File: config.mk
export PLATFORM = ihp-sg13g2
export DESIGN_NAME = cic_interp_feeder_flat
export DESIGN_NICKNAME = d
export VERILOG_FILES = /design/src/rtl/cic_interp_feeder_if.sv /design/src/rtl/cic_interp_feeder.sv /design/src/flat_wrapper.sv
export SDC_FILE = /design/constraint.sdc
export NUM_CORES = 1
export LEC_CHECK = 0
export ABC_CLOCK_PERIOD_IN_PS = 1200
export BUFFER_PORTS_ARGS = -buffer_cell sg13g2_buf_4
export CAP_MARGIN = 10
export CELL_PAD_IN_SITES_DETAIL_PLACEMENT = 2
export CELL_PAD_IN_SITES_GLOBAL_PLACEMENT = 2
export CORE_MARGIN = 18
export CORE_UTILIZATION = 39
export DETAILED_ROUTE_END_ITERATION = 10
export PLACE_DENSITY_LB_ADDON = 0.3
export SKIP_CTS_REPAIR_TIMING = 1
export SLEW_MARGIN = 20
export SYNTH_ARGS = -nofsm -noshare
export SYNTH_HDL_FRONTEND = slang
export SYNTH_SLANG_ARGS = --single-unit
File: constraint.sdc
create_clock -name out_clk -period 1.2 [get_ports out_clk]
set_input_delay 0.12 -clock out_clk [delete_from_list [all_inputs] [get_ports out_clk]]
set_output_delay 0.12 -clock out_clk [all_outputs]
set_load 0.01 [all_outputs]
File: src/rtl/cic_interp_feeder_if.sv
// Valid/ready sample stream into the CIC interpolator feeder.
// master = upstream sample source, slave = feeder.
interface cic_interp_feeder_if #(
  parameter int ISZ = 16
);
  logic                  valid;
  logic                  ready;
  logic signed [ISZ-1:0] data;

  modport master (output valid, output data, input ready);
  modport slave  (input valid, input data, output ready);
endinterface

File: src/rtl/cic_interp_feeder.sv
// Buffers baseband samples and hands one to the CIC interpolator every RATIO out_clk
// cycles as a one-cycle strobe plus a held word; flags and counts underruns.
module cic_interp_feeder #(
  parameter int ISZ   = 16,
  parameter int RATIO = 256,
  parameter int DEPTH = 4
) (
  input  logic                   out_clk,
  input  logic                   reset,
  input  logic                   enable,
  input  logic                   zero_on_underrun,
  cic_interp_feeder_if.slave     s,
  output logic                   strobe,
  output logic signed [ISZ-1:0]  sample,
  output logic                   underrun,
  output logic [15:0]            underrun_count,
  output logic [$clog2(DEPTH):0] level
);
  localparam int AW = $clog2(DEPTH);
  localparam int LW = AW + 1;
  localparam int PW = (RATIO > 1) ? $clog2(RATIO) : 1;
  localparam logic [PW-1:0] LAST_PHASE = PW'(RATIO - 1);
  localparam logic [LW-1:0] FULL_LEVEL = LW'(DEPTH);

  function automatic logic [15:0] sat_inc16(input logic [15:0] v);
    return (v == 16'hFFFF) ? v : v + 16'd1;
  endfunction

  logic signed [ISZ-1:0] mem [DEPTH];
  logic [AW-1:0]         wptr;
  logic [AW-1:0]         rptr;
  logic [PW-1:0]         phase;
  logic                  push;
  logic                  fire;
  logic                  empty;
  logic                  pop;

  assign s.ready = !reset && (level < FULL_LEVEL);
  assign push    = s.valid && s.ready;
  assign fire    = enable && (phase == LAST_PHASE);
  assign empty   = (level == '0);
  assign pop     = fire && !empty;

  // Storage needs no reset: occupancy is tracked entirely by the pointers and level.
  always_ff @(posedge out_clk) begin
    if (push) mem[wptr] <= s.data;
  end

  always_ff @(posedge out_clk) begin
    if (reset) begin
      phase          <= '0;
      wptr           <= '0;
      rptr           <= '0;
      level          <= '0;
      strobe         <= 1'b0;
      underrun       <= 1'b0;
      sample         <= '0;
      underrun_count <= '0;
    end else begin
      phase    <= (!enable || fire) ? '0 : phase + 1'b1;
      strobe   <= fire;
      underrun <= fire && empty;
      if (push) wptr <= wptr + 1'b1;
      // Empty strobe either repeats the last word or forces silence.
      if (pop) begin
        rptr   <= rptr + 1'b1;
        sample <= mem[rptr];
      end else if (fire && zero_on_underrun) begin
        sample <= '0;
      end
      underrun_count <= (fire && empty) ? sat_inc16(underrun_count) : underrun_count;
      level          <= level + LW'(push) - LW'(pop);
    end
  end
endmodule

File: src/flat_wrapper.sv
// flat-port wrapper written by rule: the top's interface ports become plain ports
module cic_interp_feeder_flat 
#(
  parameter int ISZ   = 16,
  parameter int RATIO = 256,
  parameter int DEPTH = 4
)
  (out_clk, reset, enable, zero_on_underrun, strobe, sample, underrun, underrun_count, level, s_valid, s_data, s_ready);
  cic_interp_feeder_if #(.ISZ(ISZ)) s_i ();
  input  logic out_clk;
  input  logic reset;
  input  logic enable;
  input  logic zero_on_underrun;
  output logic strobe;
  output logic signed [ISZ-1:0] sample;
  output logic underrun;
  output logic [15:0] underrun_count;
  output logic [$clog2(DEPTH):0] level;
  input wire logic [$bits(s_i.valid)-1:0] s_valid;
  input wire logic [$bits(s_i.data)-1:0] s_data;
  output wire logic [$bits(s_i.ready)-1:0] s_ready;
  assign s_i.valid = s_valid;
  assign s_i.data = s_data;
  assign s_ready = s_i.ready;
  cic_interp_feeder #(.ISZ(ISZ), .RATIO(RATIO), .DEPTH(DEPTH)) u_core (.out_clk(out_clk), .reset(reset), .enable(enable), .zero_on_underrun(zero_on_underrun), .s(s_i), .strobe(strobe), .sample(sample), .underrun(underrun), .underrun_count(underrun_count), .level(level));
endmodule
* Yosys cells after proc, flatten, opt, wreduce, memory -nomap -nowiden
Memory sizes are Yosys's and may differ from the RTL's. A register that Yosys moved wholly into a read port is not among the register bits.
Cells that the tools add are included.
** Word-level totals
- Register bits :: 49
- Memory bits (writable) :: 64
- Output and inout port bits :: 38
- Memories kept :: 1
** Memory list
- u_core.mem :: words 4, bits a word 16, rd ports 1, clocked after memory_dff 1, write ports 1, RTL line cic_interp_feeder.sv:29 : logic signed [ISZ-1:0] mem [DEPTH];
** Cells by class
- $add $sub $neg :: 6
- Order comparisons :: 1
- Eq/ne operators :: 2
- Mux-type cells :: 6
- Bitwise logic cells :: 1
- Reduce and logical (&&, ||, !) cells :: 14
** Operators with widths (number)
- 16-bit two-way mux :: 2
- 16-bit by 1-bit adder with 16-bit output, second input constant :: 1
- 16-bit == test, second input constant :: 1
- 8-bit by 1-bit adder with 8-bit output, second input constant :: 1
- 8-bit == test, second input constant :: 1
- 1-bit logical AND :: 6
- 2-bit by 1-bit adder with 2-bit output, second input constant :: 2
- 2-bit two-way mux :: 2
- 3-bit by 1-bit adder with 3-bit output :: 1
- 1-bit logical NOT :: 3
- 3-bit logical NOT :: 1
- 3-bit < comparator, second input constant :: 1
- 3-bit by 1-bit subtractor with 3-bit output :: 1
- 1-bit two-way mux :: 2
- 2-bit AND reduction :: 1
- 2-bit nonzero test :: 1
- 2-bit OR reduction :: 1
- 1-bit logical OR :: 1
- 1-bit inverter :: 1

* Logic depth before layout (Yosys ltp)
Gate-level depths: netlist (run 1).
- Depth in word-level cells :: 5
- Mapped depth :: 8

* Least setup slack after synthesis (run 1)
OpenSTA, ideal clock, no wires.
- Kind :: register to register
- Start :: reg (tool-made name)
- End :: reg u_core.sample[0]
- Setup time :: 0.119 ns
- Arrival time :: 1.098 ns
- Setup slack :: -0.016 ns
- Cell stages (with the launch flop) :: 6
- Buffers on the path :: 2
- Period minus slack after synthesis :: 1.216 ns
- Path through :: dfrbpq_1 buf_8 dlygate4sd1_1 mux4_1 a22oi_1 nor2_1
** RTL lines
- to (signal assigned) :: RTL line cic_interp_feeder.sv:67 : sample <= mem[rptr];
- to (decl) :: RTL line cic_interp_feeder.sv:14 : output logic signed [ISZ-1:0] sample,

* Final worst setup path (run 1)
- Start :: reg u_core.phase[3]
- End :: reg u_core.underrun_count[1]
** On the way
- Cells in the longest elaborated chain, start to end :: 4
** Ends and longest elaborated chain
- from (decl) :: RTL line cic_interp_feeder.sv:32 : logic [PW-1:0] phase;
- from (signal assigned) :: RTL line cic_interp_feeder.sv:60 : phase <= (!enable || fire) ? '0 : phase + 1'b1;
- 8-bit == test :: RTL line cic_interp_feeder.sv:40 : assign fire = enable && (phase == LAST_PHASE);
- 1-bit logical AND :: RTL line cic_interp_feeder.sv:40
- 1-bit logical AND :: RTL line cic_interp_feeder.sv:71 : underrun_count <= (fire && empty) ? sat_inc16(underrun_count) : underrun_count;
- 2-bit AND reduction (no line)
- to (signal assigned) :: RTL line cic_interp_feeder.sv:71
- to (decl) :: RTL line cic_interp_feeder.sv:16 : output logic [15:0] underrun_count,
No other way between the ends.
A chain may end at the register's enable or synchronous reset.

==> results.yml, run 1 <==
run_status:
  status: "finished with violations"
  violations: "max-fanout violations, negative setup slack"
pwr:
  irDropWorstVdd_v: 0.0180
  switching_power_uw: 2160
  powerDensity_nw_per_um2: 920
  clkPwrFrac_pct: 44.1
  swShare_pct: 17.0
  power.internal_uw: 10600
  comb_power_share_pct: 6.3
  power_leakage_uw: 0.766
  p_seq_share_pct: 49.6
cells_and_area:
  final_cells: 717
  layout_common_cells: "tiehi, dfrbpq_1, mux2_1"
  utilization_pct: 56.8
  fin_nets: 727
  layout_commonest_cell: "tiehi"
  area_growth_pct: 42.9
  layout-drive-gt1-share_pct: 25.2
  final_cell_area_um2: 13800
  diodes: 0
detailed_routing:
  wirelength_metal2_um: 13100
  ant_nets: 0
  wirelength_um: 22000
  dr_wl_metal3_um: 8630
  num_vias: 4064
  drtPass1Iterations: 4
  first_iter_violations: 259
  avgViaCountPerCell: 5.67
  dr_wl_metal4_um: 244
  drcViolationCount: 0
  wl_per_cell_um: 30.6
place:
  dpl.hpwl_um: 13900
  place_congestion: 0.479
  placed_area_um2: 11500
  numPortBuffers: 58
  dp_slack_ns: -0.104
  dp_cells: 611
sta:
  post-route-period-util_pct: 107
  finalHoldViolations: 0
  setup_viol_count_final: 17
  finClkSkew_ns: 0.00640
  rsz0062_at_grt: "true"
  tightest_slew_ns: 0.272
  drv_fanout: 1
  slew_headroom_pct: 89.1
  final.min_clock_period_ns: 1.28
  fmaxAchievable_mhz: 782
  finalWorstSetupSlack_ns: -0.0789
  drv_slew: 0
synth:
  synthCells: 405
  ys_types: 34
  postSynthAreaPerCell_um2: 23.9
  synth-warning-count: 1
  ys_ff_latch: 115
  synth_ff_type: "dfrbpq_1"
  netlist_area_um2: 9680
  ys_seq_area_share_pct: 58.2
floorplanning:
  taps: 0
  core-area_um2: 24300
  rows: 41
  die_h_um: 194
  fp.dieW_um: 194
  dieArea_um2: 37400
  start_util_pct: 39.8
  ios: 59
grt:
  metal4_usage_pct: 0
  grtUsageTotal_pct: 7.22
  overflow: 0
  metal2_usage_pct: 19.3
  use_metal3_pct: 10.5
  grt_max_degree: 17
  grt_pass1_wl_um: 30100
  antenna_found_initial: 0
  grt_pass1_vias: 4208
  busiest_layer: "Metal2"
hold_path:
  holdPathEnd: "u_core.phase[0]"
  hold_class: "in2reg"
  whs_path_depth: 4
  hp-start: "enable"
critical_path:
  crit_path_start: "u_core.phase[3]"
  r2r_cells: 7
  worstReg2RegEnd: "u_core.underrun_count[1]"
  crit_required_ns: 1.44
  startpoint_type: "flip-flop"
  crit_path_end_kind: "flip-flop"
  worstPathArrival_ns: 1.51
  critical_path_class: "reg2reg"
  cp_max_fo: 7
  r2r_setup_slack_ns: -0.08
  r2r-start: "u_core.phase[3]"
clock_tree:
  cts_num_sinks: 115
  ctsHtreeMaxLevel: 5
  clk_path_buf_depth: 3
  cts-buffers-inserted: 49
  root_buffer: "buf_8"
  clk_pin_slew_ns: 0.02
  cts_tree: "done"
  clk_latency_ns: 0.37
run:
  maxCapViolCount: 0
-- registers in the layout, indices dropped and copies added, names as in the netlist, named ones only --
name	cells
u_core.wptr	2
u_core.sample	16
u_core.underrun_count	16
u_core.underrun	1
u_core.phase	8
u_core.mem	64
u_core.rptr	2
u_core.strobe	1
u_core.level	3
-- critical path, stage by stage (launching register included) --
cell      delay [ns]
dfrbpq_2        0.19
nand4_1         0.16
buf_2           0.14
nor4_2          0.20
o21ai_1         0.12
buf_4           0.12
or3_1           0.13
a21oi_1         0.08
-- layout make-up --
| type | instances | area (um2) |
|---|---|---|
| repair buffers | 167 | 2040 |
| clock buffers | 49 | 1500 |
| inverters | 3 | 16.3 |
| tie cells | 115 | 835 |
| clock inverters | 13 | 70.8 |
| multi-input cells | 255 | 3700 |
| flip-flops and latches | 115 | 5660 |
| fillers | 1331 | 10500 |
-- power by group through the flow --
| stage | registers (uW) | logic [uW] | clock network (uW) |
|---|---|---|---|
| 2_1_floorplan | 6220 | 579 | 0 |
| 3_3_place_gp | 6290 | 697 | 0 |
| 3_5_place_dp | 6320 | 719 | 0 |
| 4_1_cts | 6290 | 738 | 5640 |
| 5_1_grt | 6350 | 873 | 5870 |
| 6_report | 6300 | 807 | 5610 |
-- worst max path at each step --
stage	slack, ns	cells past startpoint	to
CTS	-0.13	6	u_core.mem[1][6]
global route	-0.17	8	u_core.underrun_count[3]
detailed placement	-0.10	6	u_core.mem[1][6]
finish	-0.08	7	u_core.underrun_count[1]
global placement	-0.05	6	u_core.mem[1][4]
floorplan	-0.007	5	u_core.sample[0]
-- routing by layer --
| metal | share of wire, % | up-vias |
|---|---|---|
| Metal5 | 0 | - |
| Metal4 | 1.1 | 0 |
| Metal3 | 39 | 46 |
| Metal2 | 60 | 1952 |
| Metal1 | - | 2066 |
-- per-stage QoR --
stage	power, uW	hold WS [ns]	TNS, ns
2_1_floorplan	6800	0.234	-0.0653
3_3_place_gp	6990	0.276	-0.473
3_5_place_dp	7040	0.278	-2.37
4_1_cts	12700	-0.109	-3.05
5_1_grt	13100	0.0628	-3.12
6_report	12700	0.0595	-0.459
-- cell usage after synthesis, drive strengths merged (6+ instances only) --
cell,instances,share of area [%]
a21oi,10,0.94
nand2,13,0.98
nand4,7,0.79
nor2b,7,0.66
nor2,46,3.5
mux2,69,13
o21ai,7,0.66
nor4,10,1.4
a22oi,16,1.8
xnor2,13,2.0
mux4,16,6.3
nand3,6,0.56
dfrbpq,115,58
buf,30,4.8
nor3,8,0.83
-- cell families (layout without fill, tap and decap cells) --
group           count (synthesis)  in the layout  share of synthesized area [%]
compound gates                 34             34                           3.54
xor+xnor                       18             18                           2.70
buf+inv                        34            232                           5.10
flops                         115            115                           58.2
mux                            85             85                           19.3
other cells                     1            115                         0.0750
simple gates                  118            118                           11.1
No activity file was read; power rests on OpenSTA's default activity.
==> run 2: changes to the inputs <==
Settings changed: ABC_AREA from default to 1, CORE_UTILIZATION 39 to 35.
==> run 2 against run 1 <==
The run still ends with max-fanout violations, negative setup slack unresolved; critical endpoint is now u_core.underrun_count[10]; sequential cell count stayed put; largest cell class unchanged; first-iteration DRC count is 10% lower; critical path depth is 5 higher; critical path type unchanged.
==> results.yml, run 2 <==
floorplanning:
  taps: 0
  dieArea_um2: 41000
  start_util_pct: 35.9
  die_h_um: 202
  ios: 59
  rows: 43
  fp.dieW_um: 202
  core-area_um2: 27000
grt:
  grt_max_degree: 17
  grt_pass1_vias: 5422
  grt_pass1_wl_um: 38100
  overflow: 0
  antenna_found_initial: 0
  grtUsageTotal_pct: 8.06
detailed_routing:
  drcViolationCount: 0
  wirelength_um: 25100
  num_vias: 4950
  wl_per_cell_um: 27.2
  avgViaCountPerCell: 5.35
  drtPass1Iterations: 4
  first_iter_violations: 233
  ant_nets: 0
critical_path:
  crit_path_start: "u_core.underrun_count[1]"
  r2r-start: "u_core.underrun_count[1]"
  crit_path_end_kind: "flip-flop"
  startpoint_type: "flip-flop"
  worstPathArrival_ns: 1.81
  critical_path_class: "reg2reg"
  cp_max_fo: 6
  crit_required_ns: 1.44
run:
  maxCapViolCount: 0
place:
  place_congestion: 0.492
  dp_cells: 840
  dp_slack_ns: -0.271
  numPortBuffers: 58
  placed_area_um2: 12000
  dpl.hpwl_um: 17300
cells_and_area:
  layout-drive-gt1-share_pct: 22.7
  fin_nets: 935
  area_growth_pct: 43.2
  layout_common_cells: "tiehi, dfrbpq_1, o21ai_1"
  top_register: "u_core.mem"
  top_regs: "u_core.mem x64, u_core.sample x16, u_core.underrun_count x16"
  diodes: 0
  layout_commonest_cell: "tiehi"
  final_cell_area_um2: 13900
  fill_cells: 1706
  largest_reg_flops: 64
  final_cells: 925
clock_tree:
  cts_num_sinks: 115
  cts-buffers-inserted: 49
  cts_tree: "done"
  clk_pin_slew_ns: 0.03
  root_buffer: "buf_8"
  clk_latency_ns: 0.37
  clk_path_buf_depth: 3
  ctsHtreeMaxLevel: 5
synth:
  synth-warning-count: 1
  synth.largest_area_cell: "dfrbpq_1"
  synth_top_area_share_pct: 58.2
  yosysMostFrequentCell: "dfrbpq_1"
  netlist_area_um2: 9690
  postSynthAreaPerCell_um2: 16.1
  synthCells: 602
  synth_common_cells: "dfrbpq_1, o21ai_1, nand2_1, inv_1, a21oi_1"
  synth_ff_type: "dfrbpq_1"
  ys_types: 24
  ys_ff_latch: 115
  ys_seq_area_share_pct: 58.2
  synth.area.top_cells: "dfrbpq_1, o21ai_1, nand2_1"
hold_path:
  hold_class: "in2reg"
  hp-start: "s_data[6]"
pwr:
  power.internal_uw: 9920
  comb_power_share_pct: 5.0
  clkPwrFrac_pct: 46.3
  p_seq_share_pct: 48.7
  powerDensity_nw_per_um2: 868
  swShare_pct: 17.6
  power.total_uw: 12000
  power_leakage_uw: 0.896
  switching_power_uw: 2120
  irDropWorstVdd_v: 0.0171
sta:
  finClkSkew_ns: 0.00783
  drv_fanout: 1
  post-route-period-util_pct: 130
  finalWorstSetupSlack_ns: -0.362
  final.min_clock_period_ns: 1.56
  drv_slew: 0
  fmaxAchievable_mhz: 640
  slew_headroom_pct: 90.9
  setup_tns_ns: -10.10
  tightest_slew_ns: 0.228
  finalHoldViolations: 0
  setup_viol_count_final: 39
  rsz0062_at_grt: "true"
run_status:
  status: "finished with violations"
  violations: "max-fanout violations, negative setup slack"
## run 2: changes by cell type in the layout (fill, tap and decap cells not counted), moves of 16 or more
cell | previous run | this run
a21oi_1 | 5 | 57
a22oi_1 | 16 | 0
buf_1 | 61 | 87
dlygate4sd3_1 | 18 | 1
inv_1 | 16 | 84
mux2_1 | 67 | 0
mux4_1 | 16 | 0
nand2_1 | 10 | 92
nand2_2 | 3 | 24
nand3_1 | 6 | 28
nor2_1 | 42 | 17
o21ai_1 | 7 | 102
## run 2: path summary, 6_finish.rpt
path / to / slack [ns] / depth (start not counted)
min: u_core.mem[0][6] / 0.007 / 3
min reg2reg: u_core.mem[1][9] / 0.29 / 2
max: u_core.underrun_count[10] / -0.36 / 12
max reg2reg: u_core.underrun_count[10] / -0.36 / 12
## run 2: power groups by stage
stage | combinational [uW] | clock, uW | sequential, uW
finish | 607 | 5570 | 5860
global route | 702 | 5840 | 5890
CTS | 594 | 5600 | 5870
detailed placement | 562 | 0 | 5890
global placement | 528 | 0 | 5880
floorplan | 376 | 0 | 5850
## run 2: logic make-up after synthesis
kind of cell	Yosys count	synth area share [%]
compound gates	171	16.3
other cells	1	0.0749
xor+xnor	5	0.749
flops	115	58.2
buf+inv	109	7.19
simple gates	201	17.5
## run 2: metal layers
metal / part of all wire [%] / track usage (%) / wire length, um
Metal5: 0 / 0 / 0
Metal4: 2.2 / 0.216 / 545
Metal3: 39 / 11.4 / 9780
Metal2: 59 / 21.9 / 14800
## run 2: critical path, stage by stage (launching register included)
cell and delay (ns):
dfrbpq_2 0.18, nand2_2 0.06, nor3_2 0.10, nand4_1 0.20, nor3_2 0.12, nand3_1 0.14, nor3_2 0.10, nand3_1 0.10
buf_4 0.11, nand2_2 0.08, buf_4 0.12, nand2_2 0.06, a21oi_2 0.06
## run 2: final cells by class
cell class                      count  area, um2  area share [%]
Inverter                           75        419            3.02
Clock buffer                       49       1500            10.8
Tie cell                          115        835            6.02
Sequential cell                   115       5650            40.7
Timing Repair Buffer              181       1950            14.0
Clock inverter                     13       70.8           0.510
Multi-Input combinational cell    377       3450            24.9
## run 2: per-stage QoR
stage / util [%] / hold WS, ns
4_1_cts: 50.3 / -0.00867
3_5_place_dp: 44.4 / 0.283
3_3_place_gp: 44.4 / 0.279
5_1_grt: 51.4 / -0.00436
6_report: 51.4 / 0.00691
2_1_floorplan: - / 0.247
==> run 3: changes to the inputs <==
Settings changed: PLACE_DENSITY_LB_ADDON 0.3 to 0.1, RECOVER_POWER from default to 25.
==> run 3 against run 2 <==
Routed wire length fell by 12%; the run ends with negative hold slack, max-fanout violations, negative setup slack unresolved; critical path type unchanged; non-clock buffer count shrank 12; largest power group unchanged; first-iteration DRC count down 27%; utilization fell by 0.68 points; critical endpoint is now u_core.level[1]; global-route usage decreased by 0.79 points; sequential cell count did not move; sequential share of layout area rose by 0.53 points; combinational power decreased by 3.8%; sequential power about the same; setup slack improved by 0.046 ns; final area is 1.3% lower.
==> results.yml, run 3 (synthesis results as in run 2) <==
run:
  maxCapViolCount: 0
floorplanning:
  rows: 43
  die_h_um: 202
  core-area_um2: 27000
  dieArea_um2: 41000
  taps: 0
  fp.dieW_um: 202
  ios: 59
  start_util_pct: 35.9
cells_and_area:
  top_regs: "u_core.mem x64, u_core.sample x16, u_core.underrun_count x16"
  layout-drive-gt1-share_pct: 20.2
  utilization_pct: 50.7
  largest_reg_flops: 64
  layout_common_cells: "tiehi, dfrbpq_1, o21ai_1"
  fin_nets: 923
  area_growth_pct: 41.3
  top_register: "u_core.mem"
  diodes: 0
  layout_commonest_cell: "tiehi"
sta:
  finalHoldViolations: 2
  final.min_clock_period_ns: 1.52
  post-route-period-util_pct: 126
  slew_headroom_pct: 91.0
  rsz0062_at_grt: "true"
  whs_ns: -0.00336
  tightest_slew_ns: 0.225
  fmaxAchievable_mhz: 660
  finalWorstSetupSlack_ns: -0.316
  drv_slew: 0
  setup_viol_count_final: 39
  finClkSkew_ns: 0.00642
  drv_fanout: 1
grt:
  antenna_found_initial: 0
  grt_pass1_vias: 5288
  grt_max_degree: 17
  overflow: 0
  grt_pass1_wl_um: 34800
  grtUsageTotal_pct: 7.27
clock_tree:
  cts-buffers-inserted: 49
  clk_latency_ns: 0.37
  clk_path_buf_depth: 3
  root_buffer: "buf_8"
  cts_num_sinks: 115
  cts_tree: "done"
  ctsHtreeMaxLevel: 5
  clk_pin_slew_ns: 0.02
critical_path:
  crit_required_ns: 1.45
  r2r_cells: 14
  r2r_setup_slack_ns: -0.32
  cp_max_fo: 6
  startpoint_type: "flip-flop"
  critical_path_class: "reg2reg"
  crit_path_end_kind: "flip-flop"
  r2r-start: "u_core.phase[0]"
  crit_end: "u_core.level[1]"
  crit_path_start: "u_core.phase[0]"
  worstReg2RegEnd: "u_core.level[1]"
  worstPathArrival_ns: 1.76
detailed_routing:
  ant_nets: 0
  drtPass1Iterations: 4
  wirelength_metal2_um: 12600
  dr_wl_metal3_um: 9390
  first_iter_violations: 170
  wirelength_um: 22100
  wl_per_cell_um: 24.2
  drcViolationCount: 0
  dr_wl_metal4_um: 118
  avgViaCountPerCell: 5.09
  num_vias: 4648
pwr:
  power_leakage_uw: 0.901
  power.total_uw: 12000
  irDropWorstVdd_v: 0.0391
  powerDensity_nw_per_um2: 876
hold_path:
  hold_class: "in2reg"
place:
  place_congestion: 0.486
  numPortBuffers: 58
  dpl.hpwl_um: 16200
  dp_slack_ns: -0.261
run_status:
  violations: "negative hold slack, max-fanout violations, negative setup slack"
  status: "finished with violations"
## run 3: area by class of cell
cell class	instances	area (um2)
timing repair buffer	169	1760
multi-input combinational	377	3450
fill	1716	13300
clock inverter	13	70.8
sequential	115	5640
clock buffer	49	1500
inverter	75	425
tie	115	835
## run 3: report_power, final
part           switching [uW]  internal [uW]
Combinational             359            225
Clock                    1580           3980
Sequential                137           5720
## run 3: metal layers
layer   vias up  share of wire [%]  global-route usage, %
Metal1     2554                  -                      -
Metal2     2076                 57                   18.5
Metal3       18                 43                   11.4
Metal4        0               0.53                 0.0324
Metal5        -                  0                      0
## run 3: worst min path at each step
stage                            startpoint                 to  depth (start not counted)
after floorplan             u_core.phase[0]    u_core.phase[0]                          1
after global placement       u_core.rptr[1]     u_core.rptr[1]                          2
after detailed placement  u_core.mem[3][13]  u_core.mem[3][13]                          2
after CTS                        s_data[13]  u_core.mem[3][13]                          3
after global routing             s_data[12]  u_core.mem[1][12]                          3
final                            s_data[12]  u_core.mem[0][12]                          3
## run 3: metrics by stage
step | setup TNS [ns] | instances | area [um2]
finish | -9.34 | 913 | 13700
global route | -14.71 | 913 | 13700
CTS | -11.47 | 893 | 13500
detailed placement | -8.10 | 831 | 11900
global placement | -5.37 | 831 | 11900
floorplan | -4.42 | 716 | 10600
## run 3: critical path: stages, from the launching register on
cell	delay, ns
dfrbpq_2	0.19
nand2_2	0.08
nor2b_2	0.08
nand2_2	0.07
nor2b_2	0.06
nand2_2	0.06
nor2b_2	0.07
nand2_2	0.06
nor2_2	0.08
inv_2	0.06
nor2_2	0.15
nand2_2	0.12
xnor2_1	0.14
nand2_2	0.09
nor2b_1	0.09
